### src/rtl/data_path_muxs_pkg.sv
// Shared datapath select encodings and pipeline controller state type.
// Also carries the load-use compare so every stage decodes it the same way.
package data_path_muxs_pkg;

  localparam int unsigned REG_ADDR_W = 5;

  typedef enum logic [1:0] {
    RUN    = 2'd0,
    DRAIN  = 2'd1,
    HALTED = 2'd2
  } ctrl_state_t;

  typedef enum logic {
    SEL_ALU  = 1'b0,
    SEL_DMEM = 1'b1
  } mem_to_reg_t;

  typedef enum logic [1:0] {
    DEST_RT = 2'd0,
    DEST_RD = 2'd1,
    DEST_RA = 2'd2
  } reg_dest_t;

  // A load writing $zero never creates a real dependency.
  function automatic logic load_use_hit(
    input logic                  mem_to_reg,
    input logic [REG_ADDR_W-1:0] rt_ex,
    input logic [REG_ADDR_W-1:0] rs_id,
    input logic [REG_ADDR_W-1:0] rt_id
  );
    return (mem_to_reg == SEL_DMEM) && (rt_ex != '0) &&
           ((rt_ex == rs_id) || (rt_ex == rt_id));
  endfunction

endpackage

### src/rtl/pipeline_ctrl_sat_counter.sv
// Saturating up-counter with synchronous clear; holds at all-ones.
module sat_counter #(
  parameter int unsigned W = 16
) (
  input  logic         CLK,
  input  logic         clear,
  input  logic         inc,
  output logic [W-1:0] value
);

  logic [W-1:0] r_value;
  logic         w_full;

  assign w_full = &r_value;
  assign value  = r_value;

  always_ff @(posedge CLK) begin
    if (clear) begin
      r_value <= '0;
    end else if (inc && !w_full) begin
      r_value <= r_value + W'(1);
    end
  end

endmodule

### src/rtl/pipeline_ctrl.sv
// Pipeline hazard/stall controller: per-cycle hazard priority, halt drain
// sequencing and saturating stall/flush event counters.
module pipeline_ctrl
  import data_path_muxs_pkg::*;
#(
  parameter int unsigned CNT_W = 16
) (
  input  logic                  CLK,
  input  logic                  RST,
  input  logic                  ihit,
  input  logic                  dhit,
  input  logic                  dREN_EX_MEM,
  input  logic                  dWEN_EX_MEM,
  input  logic                  mem_to_reg_ID_EX,
  input  logic [REG_ADDR_W-1:0] Rt_ID_EX,
  input  logic [REG_ADDR_W-1:0] Rs_IF_ID,
  input  logic [REG_ADDR_W-1:0] Rt_IF_ID,
  input  logic                  pc_src_EX,
  input  logic                  halt_EX_MEM,
  input  logic                  halt_MEM_WB,
  output logic                  pc_enable,
  output logic                  enable_IF_ID,
  output logic                  enable_ID_EX,
  output logic                  enable_EX_MEM,
  output logic                  enable_MEM_WB,
  output logic                  flush_IF_ID,
  output logic                  flush_ID_EX,
  output logic                  flush_EX_MEM,
  output logic                  flush_MEM_WB,
  output logic                  halt,
  output logic [CNT_W-1:0]      stall_cnt,
  output logic [CNT_W-1:0]      flush_cnt
);

  ctrl_state_t r_state;
  ctrl_state_t w_state_next;

  logic w_dwait;
  logic w_imiss;
  logic w_branch;
  logic w_loaduse;
  logic w_stall_inc;
  logic w_flush_inc;

  assign w_dwait   = (dREN_EX_MEM | dWEN_EX_MEM) & ~dhit;
  assign w_imiss   = ~ihit;
  assign w_branch  = pc_src_EX;
  assign w_loaduse = load_use_hit(mem_to_reg_ID_EX, Rt_ID_EX, Rs_IF_ID, Rt_IF_ID);

  always_ff @(posedge CLK) begin
    if (RST) begin
      r_state <= RUN;
    end else begin
      r_state <= w_state_next;
    end
  end

  // Enables report the nominal advance; a register seeing both enable and
  // flush loads the bubble.
  always_comb begin
    w_state_next  = r_state;
    pc_enable     = 1'b1;
    enable_IF_ID  = 1'b1;
    enable_ID_EX  = 1'b1;
    enable_EX_MEM = 1'b1;
    enable_MEM_WB = 1'b1;
    flush_IF_ID   = 1'b0;
    flush_ID_EX   = 1'b0;
    flush_EX_MEM  = 1'b0;
    flush_MEM_WB  = 1'b0;
    halt          = 1'b0;
    w_flush_inc   = 1'b0;

    case (r_state)
      RUN: begin
        if (w_dwait) begin
          pc_enable     = 1'b0;
          enable_IF_ID  = 1'b0;
          enable_ID_EX  = 1'b0;
          enable_EX_MEM = 1'b0;
          flush_MEM_WB  = 1'b1;
        end else if (halt_EX_MEM) begin
          pc_enable    = 1'b0;
          flush_IF_ID  = 1'b1;
          flush_ID_EX  = 1'b1;
          flush_EX_MEM = 1'b1;
          w_state_next = DRAIN;
        end else if (w_imiss) begin
          pc_enable   = 1'b0;
          flush_IF_ID = 1'b1;
        end else if (w_branch) begin
          flush_IF_ID = 1'b1;
          flush_ID_EX = 1'b1;
          w_flush_inc = 1'b1;
        end else if (w_loaduse) begin
          pc_enable    = 1'b0;
          enable_IF_ID = 1'b0;
          flush_ID_EX  = 1'b1;
        end
      end
      DRAIN: begin
        pc_enable    = 1'b0;
        flush_IF_ID  = 1'b1;
        flush_ID_EX  = 1'b1;
        flush_EX_MEM = 1'b1;
        if (halt_MEM_WB) begin
          w_state_next = HALTED;
        end
      end
      HALTED: begin
        halt          = 1'b1;
        pc_enable     = 1'b0;
        enable_IF_ID  = 1'b0;
        enable_ID_EX  = 1'b0;
        enable_EX_MEM = 1'b0;
        enable_MEM_WB = 1'b0;
      end
      default: begin
        w_state_next = RUN;
      end
    endcase
  end

  assign w_stall_inc = (r_state == RUN) && !pc_enable;

  sat_counter #(
    .W(CNT_W)
  ) u_stall_cnt (
    .CLK  (CLK),
    .clear(RST),
    .inc  (w_stall_inc),
    .value(stall_cnt)
  );

  sat_counter #(
    .W(CNT_W)
  ) u_flush_cnt (
    .CLK  (CLK),
    .clear(RST),
    .inc  (w_flush_inc),
    .value(flush_cnt)
  );

endmodule
### config.mk
export PLATFORM = ihp-sg13g2
export DESIGN_NAME = pipeline_ctrl
export DESIGN_NICKNAME = d
export VERILOG_FILES = /design/src/rtl/data_path_muxs_pkg.sv /design/src/rtl/pipeline_ctrl_sat_counter.sv /design/src/rtl/pipeline_ctrl.sv
export SDC_FILE = /design/constraint.sdc
export NUM_CORES = 1
export LEC_CHECK = 0
export ABC_AREA = 1
export BUFFER_PORTS_ARGS = -buffer_cell sg13g2_buf_2
export CAP_MARGIN = 20
export CORE_MARGIN = 17
export CORE_UTILIZATION = 57
export DETAILED_ROUTE_END_ITERATION = 6
export GPL_TIMING_DRIVEN = 0
export HOLD_SLACK_MARGIN = 0.08
export PLACE_DENSITY = 0.87
export SYNTH_ARGS = -nofsm -noshare
export SYNTH_HDL_FRONTEND = slang
export SYNTH_SLANG_ARGS = --single-unit
### constraint.sdc
create_clock -name CLK -period 2.54 [get_ports CLK]
set_input_delay 0.381 -clock CLK [delete_from_list [all_inputs] [get_ports CLK]]
set_output_delay 0.381 -clock CLK [all_outputs]
set_load 0.01 [all_outputs]
==> reports/metrics.cfg, run 1 <==
[final_layout]
nFillCells = 295
final_nets = 420
stdcell_area_um2 = 4860
syn_to_final_growth_pct = 27.8
fin_cells = 399
drive_above_1_share_pct = 22.1
seqCellArea_um2 = 1670
multiInputGateArea_um2 = 1870
antennaDiodeCount = 0

[critical_path]
ff2ff_path_depth = 13
r2r_start = u_flush_cnt.value[0]$_SDFFE_PP0P_
r2r_end = u_flush_cnt.value[13]$_SDFFE_PP0P_
crit_path_frequent_cell = nor3_2
cp_slowest_cell = dfrbpq_1
crit_type = reg -> reg
required_ps = 2640
cp_top_family = simple AND/OR/NAND/NOR gates
reg2reg_slack_ps = 480
critical_path_buf_inv_count = 4
cp.arrival_ps = 2160
cp_cell_sequence = nand2_2 -> nor3_2 -> nand4_1 -> nor3_2 -> nand3_1 -> nor3_2 -> nand3_1 -> buf_4 -> buf_1 -> buf_8 -> buf_1 -> nor2b_1 -> nor3_2
startpoint_type = register
cp_slowest_stage_delay_ps = 240
crit_fanout = 8
critPathLaunch = u_flush_cnt.value[0]$_SDFFE_PP0P_
endpoint_kind = register

[yosys]
synth_area_per_cell_um2 = 13.7
ys.flop_type = dfrbpq_1
synth_top_area_cell = dfrbpq_1
synth_area_um2 = 3800
synth_cells = 277
synth_top_area_share_pct = 43.8
ys_ff_latch = 34
yosysMostFrequentCell = nand2_1
ys_seq_area_share_pct = 43.8
ys_top_cells_by_area = dfrbpq_1, nand2_1, a21oi_1, nand3_1, xnor2_1
synth_cell_types = 25
synth_commonest_cells = nand2_1, dfrbpq_1, a21oi_1
yosys_warnings = 1

[floorplanning]
taps = 0
ios = 67
die-area_um2 = 13400
dieHeight_um = 116
start_util_pct = 59.1
core_area_um2 = 6440
dieWidth_um = 116
num_rows = 21

[clocking]
cts_tree = built
numCtsBuffers = 9
clkTransAtPathRegs_ps = 40
cts_root_buffer = buf_4
cts_hold_buf = 0
cts_resized = 0
clock_latency_ps = 220
htreeDepth = 3
clkSinkCount = 34
postCtsSetupBuffers = 0
clockBufferDepth = 2

[global_route]
grt_pass1_vias = 2048
grt_max_degree = 9
grt_usage_pct = 8.17
grt_antenna_before_repair = 0
globalRouteOverflowTotal = 0
grt_pass1_wl_mm = 12.5

[power]
powerDensity_nw_per_um2 = 236
peakVddDrop_mv = 7.08
p_leak_nw = 125

[detailed_routing]
num_vias = 2028
wl_per_cell_um = 19.3
metal2_length_mm = 4.16
route.metal4.wl_um = 128
drc = 0
ant_nets = 0
drt_first_pass_iters = 4
wirelength_mm = 7.71
wl_metal3_mm = 3.42
drtIter0Drc = 89
post_drt_via_cell_ratio = 5.08

[place]
dp_cells = 384
place_ws_ps = 500
port_buffers = 65
gp_congestion = 0.573
placed_cell_area_um2 = 4700
dp_hpwl_mm = 6.43

[timing]
worst_pin_slew_ps = 310
rsz0062_at_grt = no
maxSlewViolCount = 0
fin_crit_sh_pct = 81.2
skew_ps = 5.81
fmax_mhz = 485
setup_tns_ps = 0
slew_headroom_pct = 87.7
drv_fanout = 0
finalCriticalPeriod_ps = 2060
layout_setup_ws_ps = 479
setup_violations = 0
hold_ws_ps = 296
hold_violations = 0

[job]
maxCapViolations = 0

[worst_hold_path]
min_path_cells = 2
worstHoldStart = RST
hold_class = in -> reg
hold-path-endpoint = u_flush_cnt.value[12]$_SDFFE_PP0P_

[run_status]
status = finished, final reports clean

[cells by family (layout without fill, tap and decap cells)]
logic type / Yosys count / in the layout / share of synthesized area [%]
other cells: 1 / 34 / 0.191
buf+inv: 40 / 129 / 6.96
flops: 34 / 34 / 43.8
simple gates: 144 / 144 / 32.1
xor+xnor: 22 / 22 / 8.39
compound gates: 36 / 36 / 8.58
[how the worst max path moves through the flow]
stage	cells after the start	slack [ps]	end
6_report	13	480	u_flush_cnt.value[13]$_SDFFE_PP0P_
5_1_grt	13	290	u_flush_cnt.value[13]$_SDFFE_PP0P_
4_1_cts	13	480	u_flush_cnt.value[13]$_SDFFE_PP0P_
3_5_place_dp	13	500	u_flush_cnt.value[13]$_SDFFE_PP0P_
3_3_place_gp	11	770	u_stall_cnt.value[0]$_SDFFE_PP0P_
2_1_floorplan	11	1050	u_flush_cnt.value[13]$_SDFFE_PP0P_
[power by group]
part	internal, mW	switching [mW]
Clock	0.137	0.132
Combinational	0.0552	0.0776
Sequential	0.741	0.00752
[layout make-up]
class	count	area share [%]
multi-input cells	202	38.4
flip-flops and latches	34	34.3
repair buffers	74	13.5
tie cells	34	5.07
inverters	30	3.40
clock buffers	9	2.69
plain buffers	10	2.05
clock inverters	6	0.672
[flip-flops by register name (all words and copies together), names as in the netlist]
name               count
u_stall_cnt.value     16
u_flush_cnt.value     16
r_state                2
[through the flow]
step                      utilization [%]  power, mW
after global placement               72.0      0.882
after floorplan                         -      0.831
after detailed placement             73.0      0.889
after global routing                 75.5       1.20
final                                75.5       1.15
after CTS                            75.5       1.15
[layer usage]
layer,GRT usage [%],up-vias,share of wire [%]
Metal4,0,2,1.7
Metal3,12.7,28,44
Metal2,21.1,876,54
Metal1,-,1122,-
Metal5,0,-,0.091
[cells in the final DEF, fill, tap and decap left out]
cell	n
tiehi	34
buf_2	67
nor2b_1	11
nand4_1	4
nor3_1	6
nand2_2	5
nand2b_1	3
o21ai_1	4
nor2_1	22
inv_1	35
dfrbpq_1	34
buf_8	1
nor4_1	3
nand3b_1	1
a21oi_1	32
xnor2_1	14
nand3_1	24
xor2_1	8
nand2_1	55
inv_2	1
buf_4	10
buf_1	15
nor3_2	4
and2_1	4
or2_1	2
Power figures use the tool's default switching activity.
==> run 2, diff against run 1 <==
- CORE_UTILIZATION: 57 -> 48
- PLACE_DENSITY: 0.87 -> 0.78
- clock period: 2.54 -> 1.8 ns (I/O delays scaled with it)
==> run 2 against run 1 <==
Against the previous run: the flow now finishes with violations (setup timing); first-iteration DRC count rose by 73%; combinational power rose by 44%; non-clock buffer count is 36 higher; via count grew 13%; sequential power up 42%; setup slack worse by 540 ps; critical path depth up 1; wire length up 19%; clock power grew 46%; global-route usage increased by 0.21 points; total power rose by 43%; critical path type unchanged; largest power group unchanged.
==> reports/metrics.cfg, run 2 (same netlist as run 1, synthesis figures left out) <==
[floorplanning]
start_util_pct = 49.6
num_rows = 23
ios = 67
dieWidth_um = 123
taps = 0
core_area_um2 = 7680
die-area_um2 = 15100
dieHeight_um = 123

[power]
power.internal_mw = 1.32
p_seq_share_pct = 64.5
peakVddDrop_mv = 5.13
p_comb_share_pct = 11.7
power.switching_mw = 0.321
powerDensity_nw_per_um2 = 309
total_power_mw = 1.64
p_leak_nw = 176
sw_frac_of_total_pct = 19.6
clkPwrFrac_pct = 23.8

[clocking]
clock_latency_ps = 230
clkTransAtPathRegs_ps = 40
htreeDepth = 3
numCtsBuffers = 9
clkSinkCount = 34
cts_tree = built
cts_root_buffer = buf_4
clockBufferDepth = 2

[run_status]
violations = setup timing
status = finished, violations left

[worst_hold_path]
hold_class = in -> reg

[detailed_routing]
wl_metal3_mm = 3.95
post_drt_via_cell_ratio = 5.28
metal2_length_mm = 4.77
ant_nets = 0
wirelength_mm = 9.15
drt_first_pass_iters = 4
wl_per_cell_um = 21.0
drtIter0Drc = 154
route.metal4.wl_um = 430
num_vias = 2296
drc = 0

[critical_path]
crit_type = reg -> reg
reg2reg_slack_ps = -60
startpoint_type = register
cp.arrival_ps = 1970
required_ps = 1910
endpoint_kind = register
crit_fanout = 8

[timing]
drv_fanout = 0
rsz0062_at_grt = yes
layout_setup_ws_ps = -63.4
fmax_mhz = 537
fin_crit_sh_pct = 104
setup_tns_ps = -393
slew_headroom_pct = 91.6
setup_violations = 11
maxSlewViolCount = 0
hold_violations = 0
worst_pin_slew_ps = 210
skew_ps = 4.93
finalCriticalPeriod_ps = 1860

[final_layout]
final_common_cell = buf_2
final_nets = 456
antennaDiodeCount = 0
nFillCells = 390
fin_cells = 435
drive_above_1_share_pct = 25.3
layout_common_cells = buf_2, nand2_1, buf_1
syn_to_final_growth_pct = 39.5
stdcell_area_um2 = 5310

[global_route]
grt_antenna_before_repair = 0
globalRouteOverflowTotal = 0
grt_usage_pct = 8.38
grt_pass1_wl_mm = 14.3
grt_max_degree = 9
grt_pass1_vias = 2301

[place]
port_buffers = 65
dp_cells = 384
placed_cell_area_um2 = 4700
gp_congestion = 0.566
dp_hpwl_mm = 6.27

[job]
maxCapViolations = 0

## run 2: path summary, 6_finish.rpt
path                                       from                            endpoint  cells after the start
max reg2reg   u_flush_cnt.value[3]$_SDFFE_PP0P_   u_flush_cnt.value[9]$_SDFFE_PP0P_                     14
min reg2reg  u_stall_cnt.value[12]$_SDFFE_PP0P_  u_stall_cnt.value[12]$_SDFFE_PP0P_                      2
max           u_flush_cnt.value[3]$_SDFFE_PP0P_   u_flush_cnt.value[9]$_SDFFE_PP0P_                     14
min                                         RST             r_state[0]$_SDFFE_PP0P_                      2
## run 2: critical path: stages, from the launching register on
cell and delay [ps]:
dfrbpq_2 210, inv_2 50, nor3_2 120, nand4_1 180
nor3_2 140, buf_1 110, nand3_1 170, nor3_2 160
nand3_1 120, buf_4 110, buf_16 80, buf_16 70
buf_16 70, a21oi_1 110, nor2_1 70
## run 2: area by class of cell
type	count	area (µm²)	area share (%)
multi-input combinational	202	1940	36.5
sequential	34	1670	31.5
timing repair buffer	110	1000	18.8
tie	34	247	4.65
inverter	30	167	3.14
clock buffer	9	131	2.46
buffer	10	122	2.29
clock inverter	6	32.7	0.615
## run 2: power by group through the flow
stage	Clock, mW	Sequential (mW)	Combinational [mW]
after floorplan	0	1.07	0.102
after global placement	0	1.07	0.176
after detailed placement	0	1.07	0.183
after CTS	0.391	1.06	0.186
after global routing	0.431	1.06	0.215
final	0.390	1.06	0.192
## run 2: metrics by stage
step           utilization (%)  worst slack [ps]  hold slack, ps
5_1_grt                   69.1              -146             202
2_1_floorplan                -               315             299
4_1_cts                   67.4              2.97             208
6_report                  69.1             -63.4             212
3_5_place_dp              61.2              -221             296
3_3_place_gp              60.3               146             297
## run 2: routing by layer
metal   global-route usage [%]  part of all wire (%)
Metal2                    21.5                    52
Metal3                    12.8                    43
Metal4                   0.462                   4.7
Metal5                       0                 0.011
## run 2: what timing repair did
item                                    4_1_cts  5_1_grt
pin swaps                                     7       13
setup buffers                                40        8
gates resized for setup                       9       19
endpoints found under the setup margin       14       27
endpoints found under the hold margin         0        0
hold buffers                                  0        0
==> run 3, diff against run 2 <==
- PLACE_DENSITY: 0.78 -> not set
- PLACE_DENSITY_LB_ADDON: not set -> 0.3
==> run 3 against run 2 <==
Against the previous run: the run now ends clean; die area did not move; non-clock buffer count fell by 11; core utilization fell by 2.7 points; clock power fell by 5%; total power fell by 1.0%; largest cell class unchanged; largest power group unchanged.
==> reports/metrics.cfg, run 3 (same netlist as run 1, synthesis figures left out) <==
[final_layout]
fin_util_pct = 66.5
final_common_cell = buf_2
seqCellArea_um2 = 1670
layout_common_cells = buf_2, nand2_1, buf_1
antennaDiodeCount = 0
drive_above_1_share_pct = 24.3
stdcell_area_um2 = 5100
fin_cells = 424
nFillCells = 417
syn_to_final_growth_pct = 34.1
final_nets = 445
multiInputGateArea_um2 = 1900

[detailed_routing]
wl_metal3_mm = 3.64
drc = 0
num_vias = 2136
post_drt_via_cell_ratio = 5.04
ant_nets = 0
route.metal4.wl_um = 250
wirelength_mm = 8.36
drtIter0Drc = 98
drt_first_pass_iters = 4
metal2_length_mm = 4.43
wl_per_cell_um = 19.7

[timing]
slew_headroom_pct = 92.1
fmax_mhz = 596
hold_ws_ps = 183
layout_setup_ws_ps = 123
fin_crit_sh_pct = 93.2
maxSlewViolCount = 0
skew_ps = 4.01
hold_violations = 0
finalCriticalPeriod_ps = 1680
setup_violations = 0
drv_fanout = 0
setup_tns_ps = 0
worst_pin_slew_ps = 199

[critical_path]
cp_slowest_stage_delay_ps = 210
cp.arrival_ps = 1770
crit_type = reg -> reg
endpoint_kind = register
cp_cell_sequence = nand2_2 -> nor3_2 -> nand4_1 -> buf_1 -> nor3_2 -> nand3_1 -> nor3_2 -> nand3_1 -> buf_4 -> buf_4 -> buf_8 -> buf_4 -> nor2b_1 -> nor3_2
cp_slowest_cell = dfrbpq_2
crit_fanout = 8
r2r_start = u_flush_cnt.value[0]$_SDFFE_PP0P_
required_ps = 1890
crit_path_frequent_cell = nor3_2
startpoint_type = register
ff2ff_path_depth = 14
r2r_end = u_flush_cnt.value[13]$_SDFFE_PP0P_
reg2reg_slack_ps = 120

[place]
placed_cell_area_um2 = 4700
port_buffers = 65
place_ws_ps = -202
dp_cells = 384
dp_hpwl_mm = 6.30
gp_congestion = 0.588

[clocking]
clkSinkCount = 34
clockBufferDepth = 2
cts_root_buffer = buf_4
clkTransAtPathRegs_ps = 40
htreeDepth = 3
cts_tree = built
numCtsBuffers = 9
clock_latency_ps = 220

[run_status]
status = finished, final reports clean

[global_route]
globalRouteOverflowTotal = 0
grt_pass1_wl_mm = 13.3
grt_antenna_before_repair = 0
grt_usage_pct = 7.66
grt_max_degree = 9
grt_pass1_vias = 2198

[worst_hold_path]
worstHoldStart = RST
min_path_cells = 2
hold_class = in -> reg
hold-path-endpoint = u_flush_cnt.value[12]$_SDFFE_PP0P_

[job]
maxCapViolations = 0

[power]
powerDensity_nw_per_um2 = 318
p_leak_nw = 181
total_power_mw = 1.62
peakVddDrop_mv = 3.68

[floorplanning]
start_util_pct = 49.6
taps = 0
num_rows = 23
dieWidth_um = 123
die-area_um2 = 15100
core_area_um2 = 7680
dieHeight_um = 123
ios = 67

==> run 3: layout make-up <==
cell class	instances	share of cell area, %
buffer	10	1.96
clock buffer	9	2.56
clock inverter	6	0.640
inverter	30	3.31
multi-input combinational	202	37.2
sequential	34	32.7
tie	34	4.83
timing repair buffer	99	16.7
==> run 3: what timing repair did <==
item / in CTS / in global routing
gates cloned: 0 / 0
resized for setup: 6 / 11
pin swaps: 6 / 9
hold buffers: 0 / 0
endpoints found under the setup margin: 9 / 25
hold endpoints to repair: 0 / 0
setup buffers: 20 / 9
==> run 3: where the power goes <==
part / internal (mW) / switching, mW
logic: 0.0801 / 0.114
clock network: 0.193 / 0.179
registers: 1.05 / 0.0103
==> run 3: worst max path at each step <==
stage	startpoint	to	slack, ps	cells past startpoint
floorplan	u_flush_cnt.value[0]$_SDFFE_PP0P_	u_flush_cnt.value[13]$_SDFFE_PP0P_	310	11
global placement	Rt_ID_EX[3]	u_stall_cnt.value[0]$_SDFFE_PP0P_	120	11
detailed placement	u_flush_cnt.value[0]$_SDFFE_PP0P_	u_flush_cnt.value[13]$_SDFFE_PP0P_	-200	13
CTS	u_flush_cnt.value[0]$_SDFFE_PP0P_	u_flush_cnt.value[13]$_SDFFE_PP0P_	7	14
global route	u_flush_cnt.value[0]$_SDFFE_PP0P_	u_flush_cnt.value[4]$_SDFFE_PP0P_	-6	14
finish	u_flush_cnt.value[0]$_SDFFE_PP0P_	u_flush_cnt.value[13]$_SDFFE_PP0P_	120	14
==> run 3: layer usage <==
layer / track usage (%) / share of wire [%]
Metal2: 19.3 / 53
Metal3: 12.3 / 44
Metal4: 0 / 3.0
Metal5: 0 / 0.57
==> run 3: critical path: cells and delay by family (launching register included) <==
kind                   cells  cell delay [ps]
buffers and inverters      5              470
DFF                        1              210
and+or+nand+nor            9              870
